### src/rtl/data_mem_responder.sv
// Data-memory responder: single-word loads/stores with programmable wait states.
// DataDone drops while an access is outstanding so the Memory1 stage stalls.
module data_mem_responder #(
    parameter int WORD_SIZE   = 16,
    parameter int DEPTH       = 256,
    parameter int WAIT_CYCLES = 2
) (
    input  logic                 Clock,
    input  logic                 Reset,
    input  logic [WORD_SIZE-1:0] DataAddr,
    input  logic [WORD_SIZE-1:0] DataOut,
    input  logic                 ReadData,
    input  logic                 WriteData,
    output logic [WORD_SIZE-1:0] DataIn,
    output logic                 DataDone,
    output logic                 Busy,
    output logic                 AddrErr
);

    localparam int AW = (DEPTH > 1) ? $clog2(DEPTH) : 1;
    localparam bit NO_WAIT = (WAIT_CYCLES == 0);
    localparam logic [3:0] CNT_INIT =
        (WAIT_CYCLES > 0) ? 4'(WAIT_CYCLES - 1) : 4'd0;
    localparam logic [WORD_SIZE:0] DEPTH_LIM = (WORD_SIZE + 1)'(DEPTH);

    typedef enum logic [1:0] {
        IDLE = 2'd0,
        WAIT = 2'd1,
        DONE = 2'd2
    } state_t;

    state_t state_q, state_d;
    logic [3:0] cnt_q, cnt_d;
    logic [WORD_SIZE-1:0] addr_q, addr_d;
    logic [WORD_SIZE-1:0] wdata_q, wdata_d;
    logic wr_q, wr_d;

    logic req;
    logic acc_go;
    logic acc_wr;
    logic [WORD_SIZE-1:0] acc_addr;
    logic [WORD_SIZE-1:0] acc_wdata;
    logic acc_ok;
    logic [AW-1:0] acc_idx;
    logic [WORD_SIZE-1:0] rdata;
    logic mem_we;

    logic [WORD_SIZE-1:0] data_in_d;
    logic done_d;
    logic busy_d;
    logic err_d;

    // Contents survive Reset and start undefined.
    logic [WORD_SIZE-1:0] mem [DEPTH];

    assign req = ReadData | WriteData;

    // Next-state: accept in IDLE/DONE, count down in WAIT, access at the last edge.
    always_comb begin
        state_d   = state_q;
        cnt_d     = cnt_q;
        addr_d    = addr_q;
        wdata_d   = wdata_q;
        wr_d      = wr_q;
        acc_go    = 1'b0;
        acc_wr    = wr_q;
        acc_addr  = addr_q;
        acc_wdata = wdata_q;
        unique case (state_q)
            IDLE, DONE: begin
                state_d = IDLE;
                if (req) begin
                    addr_d  = DataAddr;
                    wdata_d = DataOut;
                    wr_d    = WriteData;
                    if (NO_WAIT) begin
                        acc_go    = 1'b1;
                        acc_wr    = WriteData;
                        acc_addr  = DataAddr;
                        acc_wdata = DataOut;
                        state_d   = DONE;
                    end else begin
                        cnt_d   = CNT_INIT;
                        state_d = WAIT;
                    end
                end
            end
            WAIT: begin
                if (cnt_q == 4'd0) begin
                    acc_go  = 1'b1;
                    state_d = DONE;
                end else begin
                    cnt_d = cnt_q - 4'd1;
                end
            end
            default: begin
                state_d = IDLE;
            end
        endcase
    end

    // Range check on the full address; only the low bits index the array.
    always_comb begin
        acc_ok  = {1'b0, acc_addr} < DEPTH_LIM;
        acc_idx = acc_addr[AW-1:0];
        rdata   = '0;
        if (acc_ok) begin
            rdata = mem[acc_idx];
        end
        mem_we = acc_go & acc_wr & acc_ok & ~Reset;
    end

    // Registered output values for the cycle after this edge.
    always_comb begin
        done_d    = (state_d != WAIT);
        busy_d    = (state_d == WAIT);
        data_in_d = '0;
        if (acc_go && !acc_wr) begin
            data_in_d = rdata;
        end
        err_d = AddrErr | (acc_go & ~acc_ok);
    end

    // State, latched request and output registers.
    always_ff @(posedge Clock) begin
        if (Reset) begin
            state_q  <= IDLE;
            cnt_q    <= 4'd0;
            addr_q   <= '0;
            wdata_q  <= '0;
            wr_q     <= 1'b0;
            DataIn   <= '0;
            DataDone <= 1'b1;
            Busy     <= 1'b0;
            AddrErr  <= 1'b0;
        end else begin
            state_q  <= state_d;
            cnt_q    <= cnt_d;
            addr_q   <= addr_d;
            wdata_q  <= wdata_d;
            wr_q     <= wr_d;
            DataIn   <= data_in_d;
            DataDone <= done_d;
            Busy     <= busy_d;
            AddrErr  <= err_d;
        end
    end

    // Array write; an access abandoned by Reset never lands.
    always_ff @(posedge Clock) begin
        if (mem_we) begin
            mem[acc_idx] <= acc_wdata;
        end
    end

endmodule

### config.mk
export PLATFORM = asap7
export DESIGN_NAME = data_mem_responder
export DESIGN_NICKNAME = d
export VERILOG_FILES = /design/src/rtl/data_mem_responder.sv
export SDC_FILE = /design/constraint.sdc
export NUM_CORES = 2
export LEC_CHECK = 0
export BUFFER_PORTS_ARGS = -buffer_cell BUFx2_ASAP7_75t_R
export CAP_MARGIN = 10
export CORE_MARGIN = 1
export CORE_UTILIZATION = 34
export CORNER = BC
export DETAILED_ROUTE_END_ITERATION = 10
export PLACE_DENSITY_LB_ADDON = 0.15
export SLEW_MARGIN = 10
export SYNTH_ARGS = -nofsm -noshare
export SYNTH_HDL_FRONTEND = slang
export SYNTH_SLANG_ARGS = --single-unit
### constraint.sdc
# times in ps, capacitances in fF
create_clock -name Clock -period 320 [get_ports Clock]
set_clock_uncertainty 15 [all_clocks]
set_input_delay 16 -clock Clock [delete_from_list [all_inputs] [get_ports Clock]]
set_output_delay 16 -clock Clock [all_outputs]
set_load 2 [all_outputs]
==> metrics.log <==
[metrics] final weighted congestion in routability-driven placement: 0.584
[metrics] # setup viols final: 3706
[metrics] number of placed I/O pins: 55
[metrics] global-route wire length before repair: 120000 µm
[metrics] clk root buf: BUFx24
[metrics] clock tree buffer depth: 4
[metrics] minimum period implied by the final worst setup slack: 385 ps
[metrics] register clock-pin slew on the reported worst setup and hold paths: 17 ps
[metrics] Filler Cells Inserted: 39000
[metrics] leakage power: 2550 nW
[metrics] Hold WC Path Type: reg2reg
[metrics] syn_area_per_cell: 0.130 µm²
[metrics] post-route total power: 0.0461 W
[metrics] transition at the pin with the smallest max-transition slack: 232 ps
[metrics] Final WS setup: -64.9 ps
[metrics] violated checks: negative setup slack
[metrics] Slew headroom: 27.4%
[metrics] sequential element share of the synthesized area: 42.5%
[metrics] maximum number of pins on one net before global-route repair: 57
[metrics] max-capacitance violation count: 0
[metrics] area of the core region: 0.00835 mm²
[metrics] maximum net fanout on the critical path: 20
[metrics] CTS H-Tree Depth: 4
[metrics] total DRC errors in the routed layout: 0
[metrics] count of cell types in the netlist: 34
[metrics] number of sinks on the clock net: 4153
[metrics] Fin. Hold Viols: 0
[metrics] number of flip-flops and latches in the synthesized netlist: 4153
[metrics] number of global-route vias before repair: 168000
[metrics] power density relative to cell area: 14200 mW/mm²
[metrics] count of pins over their slew limit: 0
[metrics] status: finished, violations left
[metrics] number of warning messages in the yosys log: 1
[metrics] final cell utilization of the core: 38.7%
[metrics] number of design-rule violations left by the first detailed-router iteration: 4082
[metrics] number of nets in the layout: 23100
[metrics] maximum vdd ir drop: 14700 µV
[metrics] Site Rows: 338
[metrics] post-DR vias/cell: 8.36
[metrics] die outline area: 0.00876 mm²
[metrics] Antenna Violating Nets Remaining: 0
[metrics] starting density of the core: 34.1%
[metrics] TritonCTS Buffers: 225
[metrics] arrival time of the worst setup path: 480 ps
[metrics] required time of the critical path: 415 ps
[metrics] combined area of all synthesized cells: 0.00285 mm²
[metrics] fin area: 0.00323 mm²
[metrics] total via count after detailed routing: 205000
[metrics] HPWL after DPL: 61400 µm
[metrics] total global-route track usage: 11.5%
[metrics] Initial DRT Pass Iterations: 8
[metrics] sum of overflow across all layers after global routing: 0
[metrics] Final period util: 120%
[metrics] area growth from synthesis to layout: 13.4%
[metrics] Max Freq: 2600 MHz
[metrics] Setup CP Type: reg2reg
[metrics] aggregate negative setup slack: -47689 ps
[metrics] Worst-Skew Late Latency: 125 ps
[metrics] unrepaired setup endpoints after global routing: yes
[metrics] total inserted antenna cells: 0
[metrics] routed length per instance: 3.63 µm
[metrics] Post-Syn Instances: 21900
[metrics] net count after synthesis: 22000
[metrics] count of input and output buffers: 54
[metrics] DRT Wirelength: 88900 µm
[metrics] Die Width: 93.6 µm
[metrics] nature of the critical path endpoint: flop
[metrics] vertical die dimension: 93.6 µm
[metrics] cell area after placement: 0.00298 mm²
[metrics] kind of launch point of the worst setup path: flop
[metrics] fraction of final layout cells sized beyond drive strength 1: 44.8%
[metrics] clock tree from TritonCTS: built
layout make-up:
type / instances / area [µm²] / area share, %
Sequential cell: 4153 / 1210 / 37.5
Timing Repair inverter: 1 / 0.321 / 0.00992
Timing Repair Buffer: 2914 / 336 / 10.4
Clock buffer: 362 / 123 / 3.80
Tap cell: 1186 / 34.6 / 1.07
Inverter: 1932 / 84.7 / 2.62
Clock inverter: 50 / 4.88 / 0.151
Multi-Input combinational cell: 13900 / 1440 / 44.5
per-stage QoR:
stage	hold WS (ps)	setup slack, ps	cells
global route	20.9	-62.8	24500
CTS	0.570	-46.8	24300
floorplan	-4.20	12.1	21900
detailed placement	19.9	-71.1	23300
finish	19.9	-64.9	24500
global placement	19.7	-72.3	23300
critical path, stage by stage, from the launching register on:
cell      delay (ps)
DFFHQNx3          52
BUFx6f            17
BUFx12f           13
BUFx12f           18
BUFx12f           18
BUFx4f            22
BUFx6f            24
OR2x2             22
OAI21x1            6
AO21x1            17
OR4x1             17
AO31x2            22
AND5x2            38
AO22x1            21
state kept, by name, indices dropped and copies added (netlist names):
name and count:
DataIn 16, acc_addr 16, cnt_q 4, state_q 2
DataDone 1, acc_wdata 16, acc_wr 1, AddrErr 1
mem 4096
cells by family after synthesis:
kind of cell	share of synthesized area, %
buf+inv	8.20
flops	42.5
simple gates	21.6
compound gates	27.7
path summary, 6_finish.rpt:
path	slack (ps)	start	end	depth (start not counted)
worst min-delay path	20	mem[55][6]	mem[55][6]	1
worst max-delay path	-65	acc_addr[1]	DataIn[6]	13
worst max register to register	-65	acc_addr[1]	DataIn[6]	13
worst min register to register	20	mem[55][6]	mem[55][6]	1
synth_stat cells (all sizes together):
library cell	number	share of area (%)
OA211	1932	7.9
AO31	60	0.49
OR2	224	0.71
AND3	106	0.33
OA33	384	2.0
AO22	15	0.069
NAND3	2	0.011
DFFHQN	4153	42
OR4	120	0.43
INV	1932	3.0
OA21	1905	6.8
AND5	32	0.14
OAI21	154	0.63
NOR2	133	0.48
AO21	263	0.81
OAI22	1	0.0051
BUF	1989	5.2
AND4	9	0.032
AOI21	2200	9.0
NAND2	3930	12
AO222	8	0.049
OR5	3	0.012
AND2	2347	7.3
OR3	33	0.10
placed cells by master (no fill, tap or decap), drive strengths merged, types with 154 or more instances in the layout:
| cell type | synthesis | routed |
|---|---|---|
| AOI21 | 2200 | 2200 |
| OR2 | 224 | 242 |
| NAND2 | 3930 | 3930 |
| INV | 1932 | 1981 |
| OAI21 | 154 | 154 |
| AO21 | 263 | 263 |
| DFFHQN | 4153 | 4153 |
| OA21 | 1905 | 1905 |
| BUF | 1989 | 3276 |
| OA211 | 1932 | 1932 |
| OA33 | 384 | 384 |
| AND2 | 2347 | 2347 |
power breakdown:
group / switching (W) / internal (W) / total (W)
combinational: 0.00399 / 0.00324 / 0.00722
clock: 0.00752 / 0.0115 / 0.0191
sequential: 0.000184 / 0.0196 / 0.0198
metal layers:
layer | vias up | track usage [%] | wire length (µm)
M3 | 9364 | 22.8 | 42100
M7 | - | 0 | 0
M5 | 4 | 0.942 | 1020
M6 | 0 | 0 | 1
M1 | 75000 | - | -
M4 | 556 | 2.67 | 7200
M2 | 120000 | 29.4 | 38600
repair_timing:
action                                  4_1_cts  5_1_grt
gates cloned                                 76       64
gates resized for setup                     614      573
hold endpoints to repair                    805        0
setup buffers                                64      127
endpoints found under the setup margin     2866     3640
hold buffers                                460        0
pin swaps                                    61       98
No activity file was read; power rests on OpenSTA's default activity.
